$ cat config.mk
export PLATFORM = ihp-sg13g2
export DESIGN_NAME = microcode_sequencer
export DESIGN_NICKNAME = d
export VERILOG_FILES = /design/src/rtl/microcode_sequencer.sv
export SDC_FILE = /design/constraint.sdc
export NUM_CORES = 1
export LEC_CHECK = 0
export CORE_ASPECT_RATIO = 0.9
export CORE_MARGIN = 20
export CORE_UTILIZATION = 60
export DETAILED_ROUTE_END_ITERATION = 7
export DONT_BUFFER_PORTS = 1
export HOLD_SLACK_MARGIN = 0.05
export PLACE_DENSITY = 0.8
export SETUP_SLACK_MARGIN = 0.5
export SYNTH_ARGS = -nofsm -noshare
export SYNTH_HDL_FRONTEND = slang
export SYNTH_SLANG_ARGS = --single-unit
export TNS_END_PERCENT = 50
$ cat constraint.sdc
create_clock -name clk -period 2.1 [get_ports clk]
set_input_delay 0 -clock clk [delete_from_list [all_inputs] [get_ports clk]]
set_output_delay 0 -clock clk [all_outputs]
set_load 0.01 [all_outputs]
$ cat src/rtl/microcode_sequencer.sv
// microcode_sequencer
//   Walks the microprogram of an accepted opcode through an external
//   synchronous microcode ROM. Each microinstruction is handed to the
//   downstream executor as an r_addr/w_addr pair for one EXEC cycle, or
//   for longer if the executor stalls it.
//
// Ports
//   clk, reset_n     : clock, asynchronous active-low reset
//   start, opcode    : run request and its opcode (taken only while ready=1)
//   ready, busy      : idle / running indication
//   flag             : branch condition from the datapath, sampled in EXEC
//   hold             : executor stall, freezes EXEC
//   uc_addr, uc_data : ROM address (the registered uPC) and ROM read data
//   r_addr, w_addr   : bus source/destination selects, 0 unless step_valid
//   step_valid       : r_addr/w_addr are live this cycle
//   done             : one-cycle pulse on return to idle
//   error            : sticky watchdog abort, cleared by the next start
module microcode_sequencer #(
  parameter int UPC_W     = 8,
  parameter int UW        = 19 + UPC_W,
  parameter int MAX_STEPS = 64
) (
  input  logic             clk,
  input  logic             reset_n,
  input  logic             start,
  input  logic [7:0]       opcode,
  output logic             ready,
  output logic             busy,
  input  logic             flag,
  input  logic             hold,
  output logic [UPC_W-1:0] uc_addr,
  input  logic [UW-1:0]    uc_data,
  output logic [7:0]       r_addr,
  output logic [7:0]       w_addr,
  output logic             step_valid,
  output logic             done,
  output logic             error
);

  localparam int CNT_W = $clog2(MAX_STEPS + 1);

  typedef enum logic [1:0] {
    S_IDLE  = 2'd0,
    S_FETCH = 2'd1,
    S_WAIT  = 2'd2,
    S_EXEC  = 2'd3
  } state_t;

  state_t           state;
  logic [UPC_W-1:0] upc;
  logic [CNT_W-1:0] step_cnt;
  logic [CNT_W-1:0] step_cnt_inc;
  logic [UPC_W-1:0] entry_addr;

  // Control half of the fetched microword; the select fields go straight
  // to the r_addr/w_addr registers instead.
  logic [UW-1:16]   ir_ctrl;
  logic             ir_end;
  logic             ir_branch;
  logic             ir_cond_en;
  logic [UPC_W-1:0] ir_target;

  // Entry address is the opcode zero-extended or truncated to UPC_W.
  generate
    if (UPC_W == 8) begin : g_entry_eq
      assign entry_addr = opcode;
    end else if (UPC_W > 8) begin : g_entry_ext
      assign entry_addr = {{(UPC_W-8){1'b0}}, opcode};
    end else begin : g_entry_trunc
      assign entry_addr = opcode[UPC_W-1:0];
    end
  endgenerate

  assign ir_end     = ir_ctrl[16];
  assign ir_branch  = ir_ctrl[17];
  assign ir_cond_en = ir_ctrl[18];
  assign ir_target  = ir_ctrl[18+UPC_W:19];

  assign step_cnt_inc = step_cnt + CNT_W'(1);

  assign ready   = (state == S_IDLE);
  assign busy    = ~ready;
  assign uc_addr = upc;

  // Instruction register: pure data, loaded when the ROM word is valid.
  always_ff @(posedge clk) begin
    if (state == S_WAIT) begin
      ir_ctrl <= uc_data[UW-1:16];
    end
  end

  always_ff @(posedge clk or negedge reset_n) begin
    if (!reset_n) begin
      state      <= S_IDLE;
      upc        <= '0;
      step_cnt   <= '0;
      r_addr     <= 8'h00;
      w_addr     <= 8'h00;
      step_valid <= 1'b0;
      done       <= 1'b0;
      error      <= 1'b0;
    end else begin
      done <= 1'b0;
      case (state)
        // IDLE: accept a new opcode; also taken in the done cycle so
        // consecutive opcodes run without a bubble.
        S_IDLE: begin
          if (start) begin
            upc      <= entry_addr;
            error    <= 1'b0;
            step_cnt <= '0;
            state    <= S_FETCH;
          end
        end
        // FETCH: uPC is on uc_addr and the ROM samples it at this edge.
        S_FETCH: begin
          state <= S_WAIT;
        end
        // WAIT: ROM word is valid; register the selects for EXEC.
        S_WAIT: begin
          r_addr     <= uc_data[15:8];
          w_addr     <= uc_data[7:0];
          step_valid <= 1'b1;
          state      <= S_EXEC;
        end
        // EXEC: selects are live; on release pick the next uPC. End wins
        // over the watchdog, the watchdog over any branch.
        S_EXEC: begin
          if (!hold) begin
            step_cnt   <= step_cnt_inc;
            step_valid <= 1'b0;
            r_addr     <= 8'h00;
            w_addr     <= 8'h00;
            if (ir_end) begin
              done  <= 1'b1;
              state <= S_IDLE;
            end else if (step_cnt_inc == CNT_W'(MAX_STEPS)) begin
              done  <= 1'b1;
              error <= 1'b1;
              state <= S_IDLE;
            end else if (ir_branch && (!ir_cond_en || flag)) begin
              upc   <= ir_target;
              state <= S_FETCH;
            end else begin
              upc   <= upc + UPC_W'(1);
              state <= S_FETCH;
            end
          end
        end
        default: begin
          state <= S_IDLE;
        end
      endcase
    end
  end

endmodule

==> summary.md, run 1 <==
| Metric | Value |
|---|---|
| TritonRoute pass-1 iters | `4` |
| Die Ht | `between 100 and 150 um` |
| Switching part of the total power | `0.283` |
| Final setup vio count | `0` |
| Worst slew pin tran | `approximately 0.35 ns` |
| Max-fanout violation count | `0` |
| Seq pwr share | `0.639` |
| Synth Register Bits | `between 40 and 50` |
| Layout cell share with drive strength beyond 1 | `0.0509` |
| Worst EP arrival | `1.53 ns` |
| FMAX | `about 700 MHz` |
| Crit path capture type | `register` |
| Unrepaired setup endpoints after global routing | `false` |
| Area of the mapped netlist | `about 4000 sq um` |
| Max FO, Critical Path | `6` |
| Compound-cell area share of the yosys netlist | `0.138` |
| Root Buffer | `buf_4` |
| Worst min-delay path class | `in -> reg` |
| Register area share after synthesis | `0.585` |
| DR WL/cell | `roughly 30 um` |
| Layout Skew | `just over 0.008 ns` |
| Buf+Inv Stages, Crit Path | `1` |
| ANT cells | `0` |
| Worst setup path class | `reg -> reg` |
| Metal4 wire len | `roughly 270 um` |
| Antenna violations before repair | `0` |
| CTS resizes | `0` |
| Dominant synthesized flop cell | `dfrbpq_1` |
| Final TNS setup | `0 ns` |
| Peak VDD IR | `approximately 9.1 mV` |
| Post-synthesis xor/xnor area fraction | `0.0221` |
| Syn Area/Cell | `approximately 19 sq um` |
| Crit-path cells | `nand4_1, nor3_2, nor2_1, o21ai_1, o21ai_1, dlygate4sd3_1` |
| TritonCTS Buffers | `9` |
| Simple-gate portion of the synthesized area | `0.147` |
| Clock Tree Buf Depth | `2` |
| Internal | `2.30 mW` |
| DR iter-0 viols | `81` |
| # DRC | `0` |
| Die ar. | `14700 sq um` |
| Clock share of power | `0.106` |
| WL final | `approximately 8300 um` |
| Core area | `slightly above 6000 sq um` |
| Fillers | `224` |
| Layout Nets | `around 320` |
| First-pass GRT wire length | `around 12000 um` |
| PD cells | `approximately 670 nW/um^2` |
| Later-pin clock latency in the skew report | `approximately 0.23 ns` |
| Post-CTS Setup Inserts | `0` |
| Worst path max stage delay | `0.39 ns` |
| Placer congestion estimate | `slightly below 0.6` |
| Status | `completed` |
| Reg-to-Reg Start | `step_cnt[2]$_DFFE_PN0P_` |
| Hold Fails Final Rpt | `0` |
| Metal2 Wirelength | `4470 um` |
| Area Growth Syn to Fin | `21.6%` |
| Ys Warns | `1` |
| Number of global-route vias before repair | `1788` |
| Hold wc startpoint | `hold` |
| Slowest-stage cell, CP | `dlygate4sd3_1` |
| Initial Util | `0.645` |
| Top Layer Used | `Metal4` |
| Largest family of logic cells by synthesized area | `simple AND/OR/NAND/NOR gates` |
| Yosys cell types | `32` |
| CTS Hold Buffers Added | `39` |
| Crit-path most repeated cell | `o21ai_1` |
| Max-cap viol count | `0` |
| R2R depth | `6` |
| Via/cell ratio | `approximately 6.6` |
| Syn Inst Count | `about 210` |
| Clock transition at path regs | `0.05 ns` |
| Hold WS | `about 0.079 ns` |
| Clk sinks | `47` |
| Hpwl dp | `roughly 5800 um` |
| GRT overflow | `0` |
| Levels on crit path | `6` |
| Total track usage | `0.0762` |
| Psw | `0.905 mW` |
| Mux contribution to synthesized area | `0.0507` |
| Rel. slew slack | `0.859` |
| Worst R2R Setup Slack | `approximately 0.67 ns` |
| Rows | `19` |
| Pleak | `roughly 120 nW` |
| Comb pwr share | `0.255` |
| CP Launch Point | `step_cnt[2]$_DFFE_PN0P_` |
| Pins Over Slew Limit | `0` |
| Total I/O pin count | `69` |
| Fin crit share | `0.679` |
| Count of buffers from port buffering | `0` |
| H-tree depth | `3` |
| CTS tree | `done` |
| Number of cells on the worst hold path | `4` |
| Largest net degree at the start of global routing | `37` |
| Startpoint Class | `register` |
| Via count | `1812` |
| Die Width | `~130 um` |
| Fin crit period | `about 1.4 ns` |
| Critical Path RT | `roughly 2.2 ns` |
| Tap cells | `0` |
| WL Metal3 | `3520 um` |
| Antenna Nets Post-Route | `0` |
| Crit-path leading delay family | `simple AND/OR/NAND/NOR gates` |
[synth_stat cells (2+ instances only)]
library cell / number / area share
inv_1: 21 / 0.029
dfrbpq_1: 47 / 0.58
nand2b_1: 2 / 0.0046
buf_8: 2 / 0.012
buf_1: 2 / 0.0037
a21oi_1: 5 / 0.012
a22oi_1: 19 / 0.052
nor2b_1: 2 / 0.0046
mux2_1: 11 / 0.051
nor4_1: 4 / 0.011
and4_1: 2 / 0.0074
xnor2_1: 3 / 0.011
nand2_1: 12 / 0.022
nor2_1: 16 / 0.029
a21oi_2: 2 / 0.0074
and2_1: 8 / 0.018
a221oi_1: 5 / 0.018
buf_2: 3 / 0.0069
xor2_1: 3 / 0.011
o21ai_1: 15 / 0.035
nand3_1: 9 / 0.021
nand4_1: 4 / 0.011
a21o_1: 3 / 0.0097
[cells in the final DEF, fill, tap and decap left out, drive strengths merged]
master | Yosys | final
or2 | 1 | 1
dlygate4sd3 | 0 | 39
nand3 | 9 | 9
tiehi | 1 | 11
and3 | 1 | 1
xnor2 | 3 | 3
mux2 | 11 | 11
buf | 8 | 24
nand3b | 1 | 1
a221oi | 5 | 5
a21oi | 7 | 7
nor2b | 2 | 2
inv | 21 | 22
a22oi | 19 | 19
nand2b | 2 | 2
and4 | 2 | 2
o21ai | 15 | 15
dfrbpq | 47 | 47
and2 | 8 | 8
nand4 | 4 | 4
xor2 | 3 | 3
nand2 | 12 | 12
nor3 | 2 | 2
nor2 | 17 | 17
nor4 | 4 | 4
a21o | 4 | 4
[state kept, by name, summed over array words and instances, names as in the netlist]
signal      cells
ir_ctrl        11
r_addr          8
uc_addr         8
w_addr          8
step_cnt        7
state           2
done            1
error           1
step_valid      1
[routing by layer]
metal	track usage	vias up
Metal1	-	896
Metal2	0.199	852
Metal3	0.116	64
Metal4	0	0
Metal5	0	-
[power groups by stage]
stage | clock [mW] | combinational [mW] | sequential [mW]
floorplan | 0 | 0.626 | 1.97
global placement | 0 | 0.678 | 2.05
detailed placement | 0 | 0.721 | 2.06
CTS | 0.347 | 0.784 | 2.05
global route | 0.376 | 0.900 | 2.08
finish | 0.339 | 0.817 | 2.05
[worst paths after layout]
| path | endpoint |
|---|---|
| setup reg to reg | state[0]$_DFFE_PN0P_ |
| min in group asynchronous | uc_addr[3]$_DFFE_PN0P_ |
| max in group asynchronous | r_addr[4]$_DFFE_PN0P_ |
| hold reg to reg | step_cnt[5]$_DFFE_PN0P_ |
| hold / removal | r_addr[1]$_DFFE_PN0P_ |
| setup / recovery | state[0]$_DFFE_PN0P_ |
[stage by stage]
stage	cells	instance area, sq um	setup slack [ns]	power, mW	utilization
2_1_floorplan	219	4010	1.14	2.60	-
6_report	275	4790	0.675	3.20	0.785
5_1_grt	275	4790	0.595	3.36	0.785
3_3_place_gp	221	3980	0.854	2.72	0.652
3_5_place_dp	221	3980	0.774	2.78	0.652
4_1_cts	270	4750	0.702	3.18	0.779
[logic make-up after synthesis]
logic type | Yosys count
and+or+nand+nor | 65
AOI/OAI and AO/OA | 50
DFF | 47
buffers and inverters | 29
muxes | 11
xor gates and xnor gates | 6
other | 1
[worst reg2reg max path, delay by kind of cell (launching register included)]
kind | cells | stage delay [ns]
and+or+nand+nor | 3 | 0.47
AOI/OAI and AO/OA | 2 | 0.20
buffers and inverters | 1 | 0.39
DFF | 1 | 0.24
[layout make-up]
| class | count | area [sq um] | area share |
|---|---|---|---|
| sequential | 47 | 2300 | 0.481 |
| multi-input combinational | 132 | 1410 | 0.294 |
| timing repair buffer | 54 | 746 | 0.156 |
| clock buffer | 9 | 131 | 0.0273 |
| inverter | 21 | 114 | 0.0239 |
| tie | 11 | 79.8 | 0.0167 |
| clock inverter | 1 | 5.44 | 0.00114 |
Power figures use the tool's default switching activity.
==> run 2: changes to the inputs <==
Settings changed: ABC_AREA set to 1, CORE_UTILIZATION 60 to 55, PLACE_DENSITY 0.8 to 0.77.
Clock period 2.1 ns to 1.3 ns, I/O delays scaled along.
==> run 2 against run 1 <==
The run now ends with max-fanout violations unresolved. Worst setup slack worse by 0.48 ns. Combinational power is 130% higher. Die area grew 7.1%. Global-route usage increased by 0.35 points. Fmax grew 29%. Flip-flop and latch count is the same.
==> summary.md, run 2 <==
| Metric | Value |
|---|---|
| # DRC | `0` |
| Critical Path RT | `1.42 ns` |
| WL Metal3 | `~3800 um` |
| Top-count cell post-synth | `dfrbpq_1` |
| Rel. slew slack | `0.927` |
| Fin crit share | `0.851` |
| CTS tree | `done` |
| Failing checks | `max-fanout violations` |
| Post-synthesis xor/xnor area fraction | `0` |
| DR iter-0 viols | `155` |
| Pleak | `around 130 nW` |
| Max FO, Critical Path | `3` |
| Layout Nets | `403` |
| Total I/O pin count | `69` |
| Largest family of logic cells by synthesized area | `simple AND/OR/NAND/NOR gates` |
| Simple-gate portion of the synthesized area | `0.172` |
| Rows | `20` |
| Worst path max stage delay | `0.20 ns` |
| Crit path capture type | `register` |
| Number of global-route vias before repair | `2030` |
| First-pass GRT wire length | `roughly 14000 um` |
| Peak VDD IR | `just over 10 mV` |
| Synth area leaders | `dfrbpq_1, nand2_1, o21ai_1` |
| Hold Fails Final Rpt | `0` |
| Clock Tree Buf Depth | `2` |
| Yosys cell types | `23` |
| Root Buffer | `buf_4` |
| Area of the mapped netlist | `roughly 4000 sq um` |
| Fin crit period | `between 1 and 1.5 ns` |
| Unrepaired setup endpoints after global routing | `true` |
| Compound-cell area share of the yosys netlist | `0.142` |
| Final setup vio count | `0` |
| Total power | `just under 6 mW` |
| Initial Util | `0.592` |
| Crit-path cells | `nand3_1, buf_1, buf_1, buf_1, buf_1, buf_2, buf_1, buf_1, buf_1, inv_2, a21oi_2, nor2_2` |
| Buf+Inv Stages, Crit Path | `9` |
| Crit-path leading delay family | `buffers and inverters` |
| Max-fanout violation count | `1` |
| Most common cell after layout, fill and taps aside | `buf_1` |
| Tap cells | `0` |
| Slowest-stage cell, CP | `dfrbpq_1` |
| Ys Warns | `1` |
| Syn Area/Cell | `16.0 sq um` |
| Clock transition at path regs | `~0.05 ns` |
| Worst min-delay path class | `in -> reg` |
| Metal2 Wirelength | `approximately 5000 um` |
| Via count | `slightly above 2000` |
| Die Width | `between 100 and 150 um` |
| FMAX | `903 MHz` |
| Syn Inst Count | `249` |
| Worst setup path class | `reg -> reg` |
| Worst slew pin tran | `between 0.15 and 0.2 ns` |
| Placer congestion estimate | `roughly 0.55` |
| Total track usage | `0.0796` |
| Layout Skew | `0.00881 ns` |
| Layout cell share with drive strength beyond 1 | `0.193` |
| Mux contribution to synthesized area | `0.0363` |
| Final TNS setup | `0 ns` |
| Yosys top cell area share | `0.577` |
| TritonRoute pass-1 iters | `4` |
| Status | `finished, violations left` |
| DR WL/cell | `between 20 and 30 um` |
| Hpwl dp | `around 6000 um` |
| Pins Over Slew Limit | `0` |
| Area Growth Syn to Fin | `38.3%` |
| Count of buffers from port buffering | `0` |
| Max-cap viol count | `0` |
| Reg with most FFs | `ir_ctrl` |
| H-tree depth | `3` |
| Antenna violations before repair | `0` |
| Register area share after synthesis | `0.577` |
| Worst EP arrival | `approximately 1.2 ns` |
| Metal4 wire len | `approximately 360 um` |
| Via/cell ratio | `approximately 5.6` |
| Later-pin clock latency in the skew report | `between 0.2 and 0.25 ns` |
| Worst R2R Setup Slack | `approximately 0.19 ns` |
| Die Ht | `between 100 and 150 um` |
| Antenna Nets Post-Route | `0` |
| WL final | `between 9000 and 10000 um` |
| Synth Register Bits | `47` |
| Die ar. | `15700 sq um` |
| Core area | `approximately 6700 sq um` |
| Clk sinks | `47` |
| Dominant synthesized flop cell | `dfrbpq_1` |
| Largest register FFs | `11` |
| GRT overflow | `0` |
| Startpoint Class | `register` |
| TritonCTS Buffers | `9` |
| Commonest non-fill, non-tap cells in the layout | `buf_1, inv_1, dfrbpq_1, dlygate4sd3_1, nand2_1` |
| ANT cells | `0` |
| Synth cell count leaders | `dfrbpq_1, nand2_1, inv_1` |
| Cell taking the most area after synthesis | `dfrbpq_1` |
| Largest net degree at the start of global routing | `37` |
| Crit-path most repeated cell | `buf_1` |
| Hold WS | `roughly 0.063 ns` |
| PD cells | `roughly 1100 nW/um^2` |
-- run 2: worst reg2reg max path, stage delays in order (launching register included) --
cell	delay, ns
dfrbpq_1	0.20
nand3_1	0.11
buf_1	0.09
buf_1	0.06
buf_1	0.07
buf_1	0.07
buf_2	0.07
buf_1	0.06
buf_1	0.06
buf_1	0.07
inv_2	0.03
a21oi_2	0.05
nor2_2	0.05
-- run 2: worst paths after layout --
path                                         start                 endpoint  cells after the start
hold / removal                               start        error$_DFFE_PN0P_                      4
setup reg to reg           step_cnt[0]$_DFFE_PN0P_  step_cnt[3]$_DFFE_PN0P_                     12
hold reg to reg            step_cnt[5]$_DFFE_PN0P_  step_cnt[5]$_DFFE_PN0P_                      2
setup / recovery           step_cnt[0]$_DFFE_PN0P_  step_cnt[3]$_DFFE_PN0P_                     12
min in group asynchronous                  reset_n  step_cnt[4]$_DFFE_PN0P_                      2
max in group asynchronous                  reset_n   uc_addr[2]$_DFFE_PN0P_                      2
-- run 2: cell type report --
cell class,count,area (sq um)
Inverter,44,252
Clock inverter,1,5.44
Sequential cell,47,2320
Fill cell,243,1230
Timing Repair Buffer,98,1200
Tie cell,11,79.8
Clock buffer,15,174
Multi-Input combinational cell,152,1490
-- run 2: per-stage QoR --
step / instances / setup slack, ns / utilization / cell area, sq um
2_1_floorplan: 259 / 0.326 / - / 4070
3_3_place_gp: 267 / 0.193 / 0.611 / 4130
3_5_place_dp: 267 / 0.138 / 0.611 / 4130
4_1_cts: 349 / 0.251 / 0.773 / 5220
5_1_grt: 368 / 0.112 / 0.818 / 5520
6_report: 368 / 0.193 / 0.818 / 5520
-- run 2: timing repair --
action	CTS	global route
endpoints found under the setup margin	45	45
gates resized for setup	30	25
setup buffers	31	15
pin swaps	15	16
hold buffers	35	4
endpoints found under the hold margin	78	42
-- run 2: logic make-up after synthesis --
kind of cell    count (synthesis)
flops                          47
other cells                     1
mux                             8
compound gates                 60
buf+inv                        49
simple gates                   84
-- run 2: power by group --
| group | switching (mW) | total, mW | internal [mW] |
|---|---|---|---|
| sequential | 0.431 | 3.37 | 2.94 |
| combinational | 0.980 | 1.89 | 0.906 |
| clock | 0.318 | 0.627 | 0.308 |
-- run 2: routing by layer --
metal   vias to the layer above  share of wire  GRT usage
Metal1                     1057              -          -
Metal2                      947           0.55      0.216
Metal3                       61           0.41      0.118
Metal4                        0          0.039          0
Metal5                        -              0          0
==> run 3: changes to the inputs <==
Settings changed: CORE_MARGIN 20 to unset, PLACE_DENSITY 0.77 to unset, PLACE_DENSITY_LB_ADDON set to 0.1.
==> run 3 against run 2 <==
The flow still finishes with violations (max-fanout violations). Combinational power shrank 3%. Flip-flop and latch count stayed put. Worst hold slack lost 0.0038 ns. First-iteration DRC count is 9.7% lower. Design area down 0.85%. Global-route usage shrank 0.21 points. Critical path depth rose by 1. Via count decreased by 7.7%. Critical path type unchanged. Critical endpoint unchanged.
==> summary.md, run 3 (same netlist as run 2, synthesis figures left out) <==
| Metric | Value |
|---|---|
| Status | `finished, violations left` |
| Failing checks | `max-fanout violations` |
| Max-fanout violation count | `1` |
| Crit path capture type | `register` |
| R2R depth | `13` |
| Largest register FFs | `11` |
| Later-pin clock latency in the skew report | `0.24 ns` |
| ANT cells | `0` |
| Initial Util | `0.563` |
| Via/cell ratio | `roughly 5.3` |
| Hold wc startpoint | `start` |
| Rel. slew slack | `0.923` |
| Reg-to-reg critical path endpoint | `step_cnt[3]$_DFFE_PN0P_` |
| Startpoint Class | `register` |
| FMAX | `approximately 860 MHz` |
| Largest net degree at the start of global routing | `37` |
| Area Growth Syn to Fin | `37.1%` |
| Reg-to-Reg Start | `step_cnt[0]$_DFFE_PN0P_` |
| Worst min-delay path class | `in -> reg` |
| Rows | `21` |
| Hpwl dp | `approximately 5400 um` |
| Layout Skew | `between 0.01 and 0.015 ns` |
| Most common cell after layout, fill and taps aside | `inv_1` |
| Hold Fails Final Rpt | `0` |
| CTS tree | `done` |
| Peak VDD IR | `about 9.6 mV` |
| Destination of the critical timing path | `step_cnt[3]$_DFFE_PN0P_` |
| TritonCTS Buffers | `9` |
| Placer congestion estimate | `roughly 0.51` |
| PD cells | `1060 nW/um^2` |
| DR iter-0 viols | `140` |
| Cell area after layout | `5480 sq um` |
| Final TNS setup | `0 ns` |
| Layout cell share with drive strength beyond 1 | `0.214` |
| Reg with most FFs | `ir_ctrl` |
| Total I/O pin count | `approximately 70` |
| First-pass GRT wire length | `roughly 12000 um` |
| Final WS setup | `between 0.1 and 0.15 ns` |
| DR WL/cell | `~23 um` |
| WL final | `8190 um` |
| Pins Over Slew Limit | `0` |
| Max FO, Critical Path | `3` |
| Number of global-route vias before repair | `between 1500 and 2000` |
| Final non-filler cell total | `between 300 and 400` |
| Total power | `~5.8 mW` |
| Fillers | `289` |
| Fin util | `0.773` |
| Via count | `about 1900` |
| Fin crit share | `0.890` |
| Clk sinks | `47` |
| Worst R2R Setup Slack | `0.14 ns` |
| Hold WS | `between 0.05 and 0.06 ns` |
| Worst slew pin tran | `0.194 ns` |
| Max-cap viol count | `0` |
| Placed insts | `between 200 and 300` |
| Die Ht | `around 120 um` |
| Fin crit period | `roughly 1.2 ns` |
| Clock transition at path regs | `about 0.05 ns` |
| TritonRoute pass-1 iters | `4` |
| Layout Nets | `394` |
| Place WS | `around 0.15 ns` |
| Seq. cell area | `~2300 sq um` |
| Die Width | `~120 um` |
| Core area | `~7000 sq um` |
| Area of placed instances | `4140 sq um` |
| Pleak | `146 nW` |
| Antenna Nets Post-Route | `0` |
| Area of the multi-input gates | `approximately 1500 sq um` |
| Worst setup path class | `reg -> reg` |
| Antenna violations before repair | `0` |
| Unrepaired setup endpoints after global routing | `true` |
| H-tree depth | `3` |
| Final setup vio count | `0` |
| Clock Tree Buf Depth | `2` |
| Total track usage | `0.0775` |
| Count of buffers from port buffering | `0` |
| # DRC | `0` |
| Worst EP arrival | `between 1 and 1.5 ns` |
| Tap cells | `0` |
| Die ar. | `~14000 sq um` |
| GRT overflow | `0` |
| Commonest non-fill, non-tap cells in the layout | `inv_1, dfrbpq_1, dlygate4sd3_1, nand2_1, buf_1` |
| Critical Path RT | `between 1 and 1.5 ns` |
| Root Buffer | `buf_4` |
| CP Launch Point | `step_cnt[0]$_DFFE_PN0P_` |
[run 3: cell count changes in the layout (fill, tap and decap cells not counted), sizes merged]
cell,before,now
buf,75,66
[run 3: area by class of cell]
| type | count | share of cell area |
|---|---|---|
| Clock buffer | 15 | 0.0318 |
| Sequential cell | 47 | 0.423 |
| Tie cell | 11 | 0.0146 |
| Timing Repair Buffer | 89 | 0.209 |
| Multi-Input combinational cell | 152 | 0.274 |
| Inverter | 44 | 0.0467 |
| Clock inverter | 1 | 0.000994 |
[run 3: worst min path at each step]
| stage | endpoint | slack, ns | cells after the start |
|---|---|---|---|
| 2_1_floorplan | done$_DFF_PN0_ | 0.06 | 1 |
| 3_3_place_gp | done$_DFF_PN0_ | 0.07 | 1 |
| 3_5_place_dp | done$_DFF_PN0_ | 0.07 | 1 |
| 4_1_cts | w_addr[6]$_DFFE_PN0P_ | -0.14 | 0 |
| 5_1_grt | error$_DFFE_PN0P_ | 0.05 | 4 |
| 6_report | error$_DFFE_PN0P_ | 0.06 | 4 |
[run 3: what timing repair did]
action / in CTS / in global routing
endpoints found under the hold margin: 79 / 36
hold buffers: 37 / 2
pin swaps: 13 / 17
resized for setup: 36 / 26
setup endpoints to repair: 45 / 45
setup buffers: 20 / 15
[run 3: worst max-delay path: stages (launching register included)]
cell and delay (ns):
dfrbpq_2 0.19, nand3_1 0.10, buf_1 0.09, buf_1 0.06, buf_2 0.07, buf_1 0.06
buf_1 0.07, buf_1 0.07, buf_1 0.06, buf_2 0.08, buf_8 0.08, inv_4 0.02
a21oi_2 0.04, nor2_1 0.05
[run 3: power by group]
group | switching (mW) | internal, mW | total, mW
registers | 0.401 | 2.94 | 3.34
logic | 0.956 | 0.876 | 1.83
clock network | 0.320 | 0.308 | 0.629
[run 3: layer usage]
metal,part of all wire,global-route usage,wire length (um),vias to the layer above
Metal2,0.57,0.208,4670,827
Metal4,0.024,0,199,0
Metal3,0.41,0.114,3320,38
Metal5,0,0,0,-
Metal1,-,-,-,1042
